File: config.mk
export PLATFORM = asap7
export DESIGN_NAME = lcd_byte_arbiter
export DESIGN_NICKNAME = d
export VERILOG_FILES = /design/src/rtl/lcd_byte_arbiter.sv
export SDC_FILE = /design/constraint.sdc
export NUM_CORES = 1
export LEC_CHECK = 0
export ABC_CLOCK_PERIOD_IN_PS = 298
export BUFFER_PORTS_ARGS = -buffer_cell BUFx2_ASAP7_75t_R
export CAP_MARGIN = 25
export CORE_UTILIZATION = 59
export CORNER = TC
export CTS_CLUSTER_DIAMETER = 15
export DETAILED_ROUTE_END_ITERATION = 10
export PLACE_DENSITY = 0.82
export SLEW_MARGIN = 10
export SYNTH_ARGS = -nofsm -noshare
export SYNTH_HDL_FRONTEND = slang
export SYNTH_SLANG_ARGS = --single-unit
File: constraint.sdc
# times in ps, capacitances in fF
create_clock -name clk -period 298 [get_ports clk]
set_input_delay 14.9 -clock clk [delete_from_list [all_inputs] [get_ports clk]]
set_output_delay 14.9 -clock clk [all_outputs]
set_load 0.5 [all_outputs]
File: src/rtl/lcd_byte_arbiter.sv
// Byte arbiter and 4-bit nibble transport for the character LCD after power-on init.
// Optional macro LCD_ARB_RR_EN selects round-robin arbitration instead of fixed priority (port 0 first).
module lcd_byte_arbiter #(
  parameter int T_SETUP   = 2,
  parameter int T_E_HIGH  = 12,
  parameter int T_NIB_GAP = 50,
  parameter int T_CMD_GAP = 2000,
  parameter int T_CLR     = 82000,
  parameter int CNT_W     = 20
) (
  input  logic       clk,
  input  logic       rst,
  input  logic       req0,
  input  logic       rs0,
  input  logic [7:0] byte0,
  output logic       ack0,
  input  logic       req1,
  input  logic       rs1,
  input  logic [7:0] byte1,
  output logic       ack1,
  output logic       busy,
  output logic       owner,
  output logic       lcd_e,
  output logic       lcd_rs,
  output logic       lcd_rw,
  output logic [3:0] lcd_d
);

  typedef enum logic [2:0] {IDLE, SET_H, E_H, GAP, SET_L, E_L, WAIT, ACK} state_t;

  localparam logic [CNT_W-1:0] LD_SETUP = CNT_W'(T_SETUP - 1);
  localparam logic [CNT_W-1:0] LD_EHIGH = CNT_W'(T_E_HIGH - 1);
  localparam logic [CNT_W-1:0] LD_GAP   = CNT_W'(T_NIB_GAP - 1);
  localparam logic [CNT_W-1:0] LD_CMD   = CNT_W'(T_CMD_GAP - 1);
  localparam logic [CNT_W-1:0] LD_CLR   = CNT_W'(T_CLR - 1);

  state_t           state;
  logic [CNT_W-1:0] cnt;
  logic             lat_rs;
  logic [7:0]       lat_byte;
  logic             any_req;
  logic             sel;
  logic             sel_rs;
  logic [7:0]       sel_byte;
  logic             cnt_done;
  logic             is_clr;

  assign any_req  = req0 | req1;
  assign cnt_done = (cnt == '0);
  assign sel_rs   = sel ? rs1 : rs0;
  assign sel_byte = sel ? byte1 : byte0;
  // Clear display and return home need the long busy time.
  assign is_clr   = !lat_rs && ((lat_byte == 8'h01) || (lat_byte == 8'h02));
  assign lcd_rw   = 1'b0;

`ifdef LCD_ARB_RR_EN
  logic rr_ptr;

  assign sel = (req0 && req1) ? rr_ptr : req1;

  always_ff @(posedge clk or posedge rst) begin
    if (rst) begin
      rr_ptr <= 1'b0;
    end else if (state == IDLE && any_req) begin
      rr_ptr <= ~sel;
    end
  end
`else
  assign sel = ~req0;
`endif

  always_ff @(posedge clk or posedge rst) begin
    if (rst) begin
      state    <= IDLE;
      cnt      <= '0;
      lat_rs   <= 1'b0;
      lat_byte <= 8'h00;
      owner    <= 1'b0;
      busy     <= 1'b0;
      ack0     <= 1'b0;
      ack1     <= 1'b0;
      lcd_e    <= 1'b0;
      lcd_rs   <= 1'b0;
      lcd_d    <= 4'h0;
    end else begin
      ack0 <= 1'b0;
      ack1 <= 1'b0;
      // Every timed state loads param-1 on entry and exits at zero, so this never wraps.
      if (!cnt_done) cnt <= cnt - CNT_W'(1);
      case (state)
        IDLE: begin
          if (any_req) begin
            state    <= SET_H;
            cnt      <= LD_SETUP;
            lat_rs   <= sel_rs;
            lat_byte <= sel_byte;
            owner    <= sel;
            busy     <= 1'b1;
            lcd_rs   <= sel_rs;
            lcd_d    <= sel_byte[7:4];
            lcd_e    <= 1'b0;
          end
        end
        SET_H: begin
          if (cnt_done) begin
            state <= E_H;
            cnt   <= LD_EHIGH;
            lcd_e <= 1'b1;
          end
        end
        E_H: begin
          if (cnt_done) begin
            state <= GAP;
            cnt   <= LD_GAP;
            lcd_e <= 1'b0;
          end
        end
        GAP: begin
          if (cnt_done) begin
            state <= SET_L;
            cnt   <= LD_SETUP;
            lcd_d <= lat_byte[3:0];
          end
        end
        SET_L: begin
          if (cnt_done) begin
            state <= E_L;
            cnt   <= LD_EHIGH;
            lcd_e <= 1'b1;
          end
        end
        E_L: begin
          if (cnt_done) begin
            state <= WAIT;
            cnt   <= is_clr ? LD_CLR : LD_CMD;
            lcd_e <= 1'b0;
          end
        end
        WAIT: begin
          if (cnt_done) begin
            state <= ACK;
            ack0  <= ~owner;
            ack1  <= owner;
          end
        end
        ACK: begin
          state <= IDLE;
          busy  <= 1'b0;
        end
        default: state <= IDLE;
      endcase
    end
  end

endmodule

# --- Word-level counts from Yosys, hierarchy flattened ---
# Index checks and enable logic that the tools add are counted.
word_totals:
  register_bits: 41
  latchBits: 0
  ramBits: 0
  romBits: 0
  input_bits: 22
  word_cells: 78
  mem_count: 0
op_classes:
  add_sub_neg: 1
  multipliers: 0
  div: 0
  n_lt_le_gt_ge: 0
  n_eq_ne: 18
  shifts: 0
  n_mux: 31
  bitwise_logic: 3
  reduce_logical: 15
op_table:
  columns: ["operator", "n"]
  rows:
  - ["20-bit 2-to-1 mux", 6]
  - ["20-bit case mux with 5 select lines", 1]
  - ["3-bit case mux with 8 select lines", 1]
  - ["3-bit 2-to-1 mux", 7]
  - ["20-bit logical NOT", 1]
  - ["20-bit by 1-bit subtractor with 20-bit output, second input constant", 1]
  - ["17-bit 2-to-1 mux", 1]
  - ["2-bit inequality test, second input constant", 7]
  - ["3-bit == test, second input constant", 4]
  - ["1-bit 2-to-1 mux", 9]
  - ["8-bit by 1-bit == test with 1-bit output, second input constant", 1]
  - ["8-bit by 2-bit == test with 1-bit output, second input constant", 1]
  - ["4-bit 2-to-1 mux", 2]
  - ["8-bit 2-to-1 mux", 1]
  - ["4-bit case mux with 2 select lines", 1]
  - ["7-bit AND reduction", 1]
  - ["3-bit by 2-bit == test with 1-bit output, second input constant", 2]
  - ["2-bit by 1-bit inequality test with 1-bit output, second input constant", 2]
  - ["2-bit AND reduction", 2]
  - ["4-bit AND reduction", 1]
  - ["2-bit nonzero test", 2]
  - ["2-bit OR reduction", 2]
  - ["3-bit by 1-bit == test with 1-bit output, second input constant", 1]
  - ["3-bit logical NOT", 1]
  - ["other kinds (9)", 10]

# --- Depth between registers and ports, before layout ---
# Gate-level depths: netlist of run 1.
logic_depth:
  depth_word: 6
  ltp_mapped: 7

# --- Worst setup path after synthesis of run 1 ---
# OpenSTA, ideal clock, no wires.
synth_path:
  kind: "register to register"
  from: "register cnt[0]"
  to: "register cnt[18]"
  t_arrival_ps: 260.4
  required_time_ps: 277.6
  setup_slack_ps: 17.3
  stages_incl_launch_ff: 7
  cell_sequence: "DFFASRHQNx1 > AND4x1 > BUFx6f > AND4x2 > AND3x4 > XNOR2x1 > AND3x2"
synth_via:
  elab_chain_len: 4
  word_cells_on_any_way: 9
synth_lines:
  columns: ["item", "line", "source"]
  rows:
  - ["start, declared", "38", "logic [CNT_W-1:0] cnt;"]
  - ["start signal, assigned", "89", "if (!cnt_done) cnt <= cnt - CNT_W'(1);"]
  - ["start signal, assigned", "135", "cnt <= is_clr ? LD_CLR : LD_CMD;"]
  - ["20-bit by 1-bit subtractor with 20-bit output or 20-bit logical NOT (tied branches)", "89, 49", null]
  - ["20-bit 2-to-1 mux", "89", null]
  - ["20-bit 2-to-1 mux, on equally long branches", null, null]
  - ["20-bit case mux with 5 select lines *", "90", "case (state)"]
# Every way passes the cells marked *; elsewhere a longest branch is shown, timed or not.
# A chain may end at the register's enable or synchronous reset.

# --- Worst setup path in the final report of run 1 ---
layout_path:
  from: "register cnt[18]"
  to: "register state[0]"
layout_via:
  elab_chain_len: 3
  word_cells_on_any_way: 8
layout_lines:
  columns: ["item", "line", "source"]
  rows:
  - ["20-bit logical NOT *", "49", "assign cnt_done = (cnt == '0);"]
  - ["2-bit inequality test (no source line)", null, null]
  - ["7-bit AND reduction (no source line) *", null, null]
  - ["end signal, assigned", "74", "state <= IDLE;"]
  - ["end signal, assigned", "93", "state <= SET_H;"]
  - ["end signal, assigned", "106", "state <= E_H;"]
  - ["end, declared", "37", "state_t state;"]
# Marked as above.

==> metrics, run 1 <==
# hold bufs at CTS=19; wirelength, routed=about 650 um; Avg Vias per Cell=6.292; top cells by area, synth=DFFASRHQNx1 43%, AO21x1 5.3%, OA211x2 5.2%, XNOR2x2 4.4%, AND2x2 3.9%; Starting DRT DRC Count=82; Max clock buf depth=2; maxcap violations=0; RSZ-0062 raised after global routing=false; critical-path maximum fanout=9; internal power=between 500 and 600 uW; Flop pwr share=36.2%; CTS Root Cell=BUFx2; CTS tree=built; # Post-CTS Setup Buffers=0; synthesized instance count=roughly 250; Post-Layout Cell Count=407; CP required=about 340 ps; first-pass GRT wire length=roughly 1100 um; Clk pin slew, worst setup/hold paths=35 ps; Sw Share=between 30% and 40%; # IOs=33; min Tclk post-route=280.5 ps; pin count of the biggest net entering global routing=42; FILL cells=304; PwrDens=18550 nW/um^2; die width=9.830 um; DR pass1 iterations=4; M3 Use GR=18.51%; die height=9.830 um; total CTS buffers=5; Netlist cell types=37; DR vias=2561; Hold WC Path Type=input port to flop; wire length on M4=59 um; share of cells above drive strength 1=40.46%; Skew-Pair Late Insertion Delay=53 ps; Max Slew Vio Count=0; period utilisation layout=roughly 94%; worst setup margin=17.55 ps; pre-CTS WS=~22 ps; Rows=28; WL/cell=1.595 um; H-tree levels=2; Final Skew=5.215 ps; critical path type=flop to flop; I/O Buffers=31; gr usage total=8.840%; M4 Use GR=2.830%; Initial Util=61.53%; Seq/Total Area, Yosys=between 40 and 50%; Post-route DRC=0; clock power share=9.8%; DRT antenna net count=0; Switching Power=305.1 uW; Slew HR=61.77%; Post-DP HPWL=502.2 um; area grow syn2layout=22.01%; Hold WS=10.32 ps; WL M2=223 um; M2 GRT Util=18.73%; CP endpoint kind=flop; Final Setup Violations=0; critical path arrival=318 ps; setup TNS=0 ps; M3 wire length=340 um; dominant cell type by area after synthesis=DFFASRHQNx1; LEAKAGE=0.03252 uW; Hold Vio Cnt, Final=0; Peak VDD IR=approximately 3.7 mV; final layout net count=373; upper clock frequency limit=3.566 GHz; Synth Warn #=1; vias in the first global route=2536; post-cts resize count=0; Core Box Area=approximately 59 um^2; Yosys top cell area share=42.97%; CTS Sinks=41; status=completed; Post-Syn Area=36.17 um^2; die area=a little under 100 um^2; dpl cells=381; grt ovf=0; GP Congestion=0.5980; Comb power frac=about 54%; type of origin of the critical path=flop; Slew @ Worst Pin=122.3 ps; GRT Max-Usage Layer=M2; Synth Area per Inst=0.1441 um^2; # diodes=0; number of synthesized register bits=just over 40
-- area by class of cell --
type	count	area (um^2)	share of cell area, %
Sequential cell	41	15.54	35.22
Inverter	25	1.094	2.478
Multi-Input combinational cell	171	18.40	41.69
Clock buffer	7	0.6124	1.388
Tap cell	56	1.633	3.700
Timing Repair Buffer	65	5.016	11.36
Tie cell	42	1.837	4.163
-- flip-flops by register name, summed over array words and instances (netlist names) --
| register | cells |
|---|---|
| lat_rs | 1 |
| lat_byte | 8 |
| ack1 | 1 |
| lcd_d | 4 |
| busy | 1 |
| lcd_e | 1 |
| cnt | 20 |
| owner | 1 |
| state | 3 |
| ack0 | 1 |
-- Yosys cell counts --
| library cell | number |
|---|---|
| AND2x2 | 16 |
| AND3x1 | 11 |
| AND3x2 | 1 |
| AND3x4 | 2 |
| AND4x1 | 6 |
| AND4x2 | 5 |
| AND5x1 | 2 |
| AND5x2 | 1 |
| AO21x1 | 22 |
| AO22x1 | 1 |
| AOI211x1 | 1 |
| AOI21x1 | 10 |
| AOI22x1 | 2 |
| BUFx2 | 8 |
| BUFx3 | 2 |
| BUFx6f | 2 |
| DFFASRHQNx1 | 41 |
| INVx1 | 25 |
| MAJx2 | 1 |
| NAND2x1 | 16 |
| NAND2x2 | 1 |
| NAND3x1 | 1 |
| NOR2x1 | 12 |
| NOR3x1 | 1 |
| OA211x2 | 16 |
| OA21x2 | 10 |
| OA22x2 | 1 |
| OAI21x1 | 4 |
| OAI22x1 | 1 |
| OR2x2 | 4 |
| OR3x1 | 8 |
| OR4x1 | 1 |
| TIEHIx1 | 1 |
| TIELOx1 | 1 |
| XNOR2x1 | 2 |
| XNOR2x2 | 10 |
| XOR2x2 | 2 |
-- critical path, stage by stage, from the launching register on --
cell and delay [ps]:
DFFASRHQNx1 76, AND4x2 57, AND5x2 64, AO21x1 24
AND3x1 24, AO21x1 17
-- kinds of logic (layout without fill, tap and decap cells) --
family | Yosys count | in the layout | synth area share (%)
AOI/OAI and AO/OA | 68 | 68 | 20.27
xor gates and xnor gates | 14 | 14 | 6.288
adders and majority gates | 1 | 1 | 0.3628
buffers and inverters | 37 | 97 | 5.925
DFF | 41 | 41 | 42.97
other | 2 | 42 | 0.2418
and+or+nand+nor | 88 | 88 | 23.94
-- routing by layer --
layer	up-vias	share of wire, %
M7	-	0
M1	1015	-
M2	1402	34
M3	117	52
M6	0	0
M5	0	3.9
M4	27	9.1
-- metrics by stage --
step	total power [uW]	utilization [%]	cell area, um^2
5_1_grt	850.2	75.07	44.13
2_1_floorplan	657.1	-	37.92
3_3_place_gp	729.0	71.68	42.14
6_report	818.7	75.07	44.13
3_5_place_dp	733.6	71.68	42.14
4_1_cts	819.3	75.07	44.13
-- power groups by stage --
stage               clock, uW  sequential (uW)  combinational, uW
finish                   80.5              297                442
global route             86.1              301                463
CTS                      81.2              297                441
detailed placement          0              302                431
global placement            0              301                428
floorplan                   0              298                359
-- cell usage in the layout (no fill, tap or decap), drive strengths merged, types with 3 or more instances in the layout --
cell type  count
AND5           3
DFFASRHQN     41
AOI21         10
XNOR2         12
AND2          16
OR2            4
OA211         16
NAND2         17
TIEHI         41
INV           25
OR3            8
OAI21          4
AO21          22
OA21          10
AND3          14
BUF           72
AND4          11
NOR2          12
-- path summary, 6_finish.rpt --
kind	startpoint	endpoint	slack, ps	cells past startpoint
min in group asynchronous	rst	lat_rs	10	4
max in group asynchronous	rst	cnt[6]	250	4
setup / recovery	cnt[18]	state[0]	18	5
setup reg to reg	cnt[18]	state[0]	18	5
hold / removal	byte1[2]	lat_byte[2]	10	5
hold reg to reg	lat_byte[3]	lat_byte[3]	62	1
Power figures use the tool's default switching activity.
==> inputs of run 2 (changes only) <==
Settings changed: ABC_CLOCK_PERIOD_IN_PS 298 to 310.
Clock period 298 ps to 310 ps, I/O delays scaled along.
==> run 2 against run 1 <==
Sequential share of layout area rose by 0.27 points. Count of clock-buffer cells in the layout is 1 higher. Critical path depth is 1 higher. Sequential power is 2% lower. Wire length grew 4.2%. Largest cell class unchanged. Largest power group unchanged.
==> metrics, run 2 (same netlist as run 1, synthesis figures left out) <==
grt ovf=0 (unchanged); setup TNS=0 ps (unchanged); Starting DRT DRC Count=81 (was 82); WHS Path Cells=5 (unchanged); CTS Root Cell=BUFx2 (unchanged); Post-route DRC=0 (unchanged); Clk pin slew, worst setup/hold paths=38 ps (was 35 ps); # IOs=33 (unchanged); Worst R2R Setup Slack=15 ps (was 18 ps); pin count of the biggest net entering global routing=42 (unchanged); final layout net count=367 (was 373); Slew HR=62.11% (was 61.77%); area grow syn2layout=21.08% (was 22.01%); Hold Vio Cnt, Final=0 (unchanged); reg2reg start=cnt[1] (was cnt[18]); HP Start=rs0 (was byte1[2]); WHS Endpoint=lat_rs (was lat_byte[2]); FILL cells=312 (was 304); CTS Sinks=41 (unchanged); Final Skew=6.151 ps (was 5.215 ps); critical path arrival=345 ps (was 318 ps); Final Setup Violations=0 (unchanged); die height=9.830 um (unchanged); share of cells above drive strength 1=39.88% (was 40.46%); DR vias=2692 (was 2561); die area=96.63 um^2 (unchanged); Skew-Pair Late Insertion Delay=54 ps (was 53 ps); H-tree levels=2 (unchanged); RSZ-0062 raised after global routing=false (unchanged); first-pass GRT wire length=1117 um (was 1114 um); # diodes=0 (unchanged); die width=9.830 um (unchanged); WL/cell=1.682 um (was 1.595 um); dpl cells=375 (was 381); commonest non-fill, non-tap cells in the layout=56 x BUFx2, 41 x DFFASRHQNx1, 41 x TIEHIx1, 25 x INVx1, 22 x AO21x1 (unchanged); Worst R2R End=cnt[14] (was state[0]); wirelength, routed=676 um (was 649 um); Largest Register=cnt (unchanged); Hold WS=9.606 ps (was 10.32 ps); Rows=28 (unchanged); Max Slew Vio Count=0 (unchanged); Layout Utilization=74.50% (was 75.07%); period utilisation layout=95.04% (was 94.11%); CP required=360 ps (was 335 ps); Post-DP HPWL=502.9 um (was 502.2 um); critical path type=flop to flop (unchanged); CTS tree=built (unchanged); type of origin of the critical path=flop (unchanged); DRT antenna net count=0 (unchanged); Initial Util=61.53% (unchanged); min Tclk post-route=294.6 ps (was 280.5 ps); total CTS buffers=5 (unchanged); Slew @ Worst Pin=121.3 ps (was 122.3 ps); critical-path maximum fanout=9 (unchanged); max reg flops=20 (unchanged); maxcap violations=0 (unchanged); Avg Vias per Cell=6.697 (was 6.292); LEAKAGE=0.03192 uW (was 0.03252 uW); status=completed (unchanged); vias in the first global route=2514 (was 2536); most common cell after layout, fill and taps aside=BUFx2 (unchanged); Peak VDD IR=4.171 mV (was 3.735 mV); upper clock frequency limit=3.394 GHz (was 3.566 GHz); PwrDens=18220 nW/um^2 (was 18550 nW/um^2); gr usage total=8.831% (was 8.840%); I/O Buffers=31 (unchanged); Core Box Area=58.79 um^2 (unchanged); CP endpoint kind=flop (unchanged); Post-Layout Cell Count=402 (was 407); Max clock buf depth=2 (unchanged); # Post-CTS Setup Buffers=0 (unchanged); GP Congestion=0.5873 (was 0.5980); Top Registers=cnt: 20 flops, lat_byte: 8 flops, lcd_d: 4 flops (unchanged); DR pass1 iterations=4 (unchanged); worst r2r path cells=6 (was 5); Hold WC Path Type=input port to flop (unchanged)
[run 2: cell types whose count changed in the layout (fill, tap and decap cells not counted)]
| cell | previous run | this run |
|---|---|---|
| AND4x1 | 6 | 5 |
| BUFx3 | 14 | 9 |
| BUFx6f | 1 | 0 |
| AND4x2 | 5 | 6 |
| BUFx8 | 1 | 0 |
| BUFx10 | 0 | 2 |
[run 2: power breakdown]
group | internal, uW | switching (uW) | leakage, uW
Sequential | 232 | 59.9 | 0.00685
Clock | 46.5 | 49.4 | 0.00102
Combinational | 220 | 190 | 0.0240
Total | 498 | 299 | 0.0319
[run 2: layer usage]
metal  global-route usage, %  vias up  wire length [um]  part of all wire (%)
M1                         -     1003                 -                     -
M2                     19.08     1483               228                    34
M3                     18.90      174               358                    53
M4                     2.830       32                71                    11
M5                     2.168        0                17                   2.5
M6                         0        0                 0                     0
M7                         0        -                 0                     0
[run 2: layout make-up]
cell class,count,area [um^2],area share [%]
Clock buffer,8,0.8456,1.931
Inverter,25,1.094,2.497
Multi-Input combinational cell,171,18.41,42.04
Sequential cell,41,15.54,35.49
Tap cell,56,1.633,3.728
Tie cell,42,1.837,4.194
Timing Repair Buffer,59,4.432,10.12
[run 2: how the worst max path moves through the flow]
| stage | endpoint | start | cells after the start | slack, ps |
|---|---|---|---|---|
| after global placement | cnt[14] | cnt[1] | 6 | 18 |
| after detailed placement | cnt[14] | cnt[1] | 6 | 14 |
| final | cnt[14] | cnt[1] | 6 | 15 |
| after global routing | cnt[14] | cnt[1] | 6 | 9 |
| after CTS | cnt[14] | cnt[1] | 6 | 7 |
| after floorplan | cnt[18] | cnt[0] | 6 | 29 |
[run 2: stage by stage]
step | worst slack, ps | instance area, um^2 | power, uW
floorplan | 29.26 | 37.92 | 631.7
global placement | 18.13 | 41.55 | 685.4
detailed placement | 13.75 | 41.55 | 693.2
CTS | 7.332 | 43.78 | 794.7
global route | 8.738 | 43.80 | 823.4
finish | 15.38 | 43.80 | 797.8
[run 2: timing repair]
| item | in CTS | in global routing |
|---|---|---|
| gates resized for setup | 0 | 1 |
| endpoints found under the hold margin | 24 | 0 |
| endpoints found under the setup margin | 0 | 1 |
| hold buffers | 19 | 0 |
[run 2: worst max-delay path, stage by stage (launching register included)]
cell and delay [ps]:
DFFASRHQNx1 77, AND4x2 57, BUFx3 27, NAND2x2 16, OA22x2 30, OR3x1 47
AO22x1 36
==> inputs of run 3 (changes only) <==
Settings changed: ABC_CLOCK_PERIOD_IN_PS 310 to 330, PLACE_DENSITY 0.82 to 0.94.
Clock period 310 ps to 330 ps, I/O delays scaled along.
==> run 3 against run 2 <==
First-iteration DRC count down 9.9%. Non-clock buffer count down 4. Sequential share of layout area up 0.42 points. Critical endpoint is now cnt[18]. Global-route usage up 0.53 points. Clock power down 18%. Clock skew down 0.40 ps. Flip-flop and latch count unchanged. Combinational power down 7.3%. Hold slack worse by 6.7 ps. Design area down 1.2%. Register-to-register slack better by 11 ps.
==> metrics, run 3 (same netlist as run 1, synthesis figures left out) <==
Hold Vio Cnt, Final=0 (unchanged); Skew-Pair Late Insertion Delay=55 ps (was 54 ps); min Tclk post-route=303.6 ps (was 294.6 ps); Slew @ Worst Pin=134.1 ps (was 121.3 ps); final layout net count=363 (was 367); CTS Sinks=41 (unchanged); Final Skew=5.754 ps (was 6.151 ps); Layout Utilization=73.64% (was 74.50%); commonest non-fill, non-tap cells in the layout=55 x BUFx2, 41 x DFFASRHQNx1, 41 x TIEHIx1, 25 x INVx1, 22 x AO21x1 (was 56 x BUFx2, 41 x DFFASRHQNx1, 41 x TIEHIx1, 25 x INVx1, 22 x AO21x1); Max clock buf depth=2 (unchanged); total CTS buffers=5 (unchanged); Worst R2R Setup Slack=26 ps (was 15 ps); PwrDens=16910 nW/um^2 (was 18220 nW/um^2); DR pass1 iterations=3 (was 4); critical path arrival=343 ps (was 345 ps); WHS Endpoint=lat_byte[5] (was lat_rs); die height=9.830 um (unchanged); most common cell after layout, fill and taps aside=BUFx2 (unchanged); M3 Use GR=20.40% (was 18.90%); share of cells above drive strength 1=38.89% (was 39.88%); M4 Use GR=2.747% (was 2.830%); Starting DRT DRC Count=73 (was 81); worst r2r path cells=5 (was 6); DR vias=2721 (was 2692); WHS Path Cells=3 (was 5); Peak VDD IR=3.721 mV (was 4.171 mV); Rows=28 (unchanged); Largest Register=cnt (unchanged); critical-path maximum fanout=9 (unchanged); Hold WC Path Type=input port to flop (unchanged); GRT Max-Usage Layer=M3 (was M2); Post-route DRC=0 (unchanged); status=completed (unchanged); pin count of the biggest net entering global routing=42 (unchanged); critical path type=flop to flop (unchanged); crit path from=cnt[1] (unchanged); LEAKAGE=0.03104 uW (was 0.03192 uW); die width=9.830 um (unchanged); Avg Vias per Cell=6.837 (was 6.697); Slew HR=58.10% (was 62.11%); upper clock frequency limit=3.294 GHz (was 3.394 GHz); HP Start=byte1[5] (was rs0); CTS Root Cell=BUFx2 (unchanged); I/O Buffers=31 (unchanged); max reg flops=20 (unchanged); CP endpoint kind=flop (unchanged); M2 GRT Util=19.60% (was 19.08%); FILL cells=250 (was 312); area grow syn2layout=19.67% (was 21.08%); # IOs=33 (unchanged); GP Congestion=0.5364 (was 0.5873); die area=96.63 um^2 (unchanged); Max Slew Vio Count=0 (unchanged); setup TNS=0 ps (unchanged); DRT antenna net count=0 (unchanged); Final Setup Violations=0 (unchanged); grt ovf=0 (unchanged); period utilisation layout=92.00% (was 95.04%); CP required=370 ps (was 360 ps); Worst R2R End=cnt[18] (was cnt[14]); Post-DP HPWL=505.7 um (was 502.9 um); Core Box Area=58.79 um^2 (unchanged); # diodes=0 (unchanged); WL/cell=1.837 um (was 1.682 um); vias in the first global route=2525 (was 2514); gr usage total=9.364% (was 8.831%); H-tree levels=2 (unchanged); maxcap violations=0 (unchanged); Clk pin slew, worst setup/hold paths=39 ps (was 38 ps); type of origin of the critical path=flop (unchanged); Top Registers=cnt: 20 flops, lat_byte: 8 flops, lcd_d: 4 flops (unchanged); RSZ-0062 raised after global routing=false (unchanged); reg2reg start=cnt[1] (unchanged); CTS tree=built (unchanged); Initial Util=61.53% (unchanged); wirelength, routed=731 um (was 676 um); first-pass GRT wire length=1171 um (was 1117 um)
run 3: cell types whose count changed in the layout (fill, tap and decap cells not counted), sizes merged:
cell,change
BUF,-5
INV,+1
run 3: per-layer routing:
metal  wire (um)  share of wire [%]
M2           227                 31
M3           392                 54
M4            89                 12
M5            21                2.9
M6             0                  0
M7             0                  0
run 3: what timing repair did:
action	in CTS	in global routing
resized for setup	0	0
hold buffers	17	1
hold endpoints to repair	34	1
setup buffers	0	0
run 3: worst max-delay path, stage by stage, from the launching register on:
cell and delay [ps]:
DFFASRHQNx1 77, AND4x1 68, AND4x2 58, AND3x4 33, XNOR2x1 21, AND3x2 29
run 3: layout make-up:
type / instances / area [um^2] / area share, %
multi-input combinational: 171 / 18.40 / 42.51
sequential: 41 / 15.54 / 35.90
timing repair buffer: 55 / 4.097 / 9.464
tie: 42 / 1.837 / 4.244
tap: 56 / 1.633 / 3.772
inverter: 25 / 1.094 / 2.526
clock buffer: 7 / 0.6124 / 1.415
clock inverter: 1 / 0.07290 / 0.1684
run 3: metrics by stage:
step           area [um^2]  setup slack [ps]  cells  power, uW  hold slack (ps)
2_1_floorplan        37.92             49.26    291      593.4            23.16
3_3_place_gp         41.29             36.44    372      634.7            44.06
3_5_place_dp         41.29             32.80    372      643.2            44.74
4_1_cts              43.22             26.67    397      724.7           0.4625
5_1_grt              43.29             19.60    398      755.1          0.09723
6_report             43.29             26.41    398      732.2            2.857
run 3: worst max-delay path by stage:
stage / depth (start not counted) / end
final: 5 / cnt[18]
after global routing: 5 / cnt[18]
after CTS: 5 / cnt[18]
after detailed placement: 5 / cnt[18]
after global placement: 5 / cnt[18]
after floorplan: 6 / cnt[18]
run 3: where the power goes:
group	internal, uW	switching, uW
Combinational	201	179
Clock	29.8	48.8
Sequential	218	55.7
Total	449	283
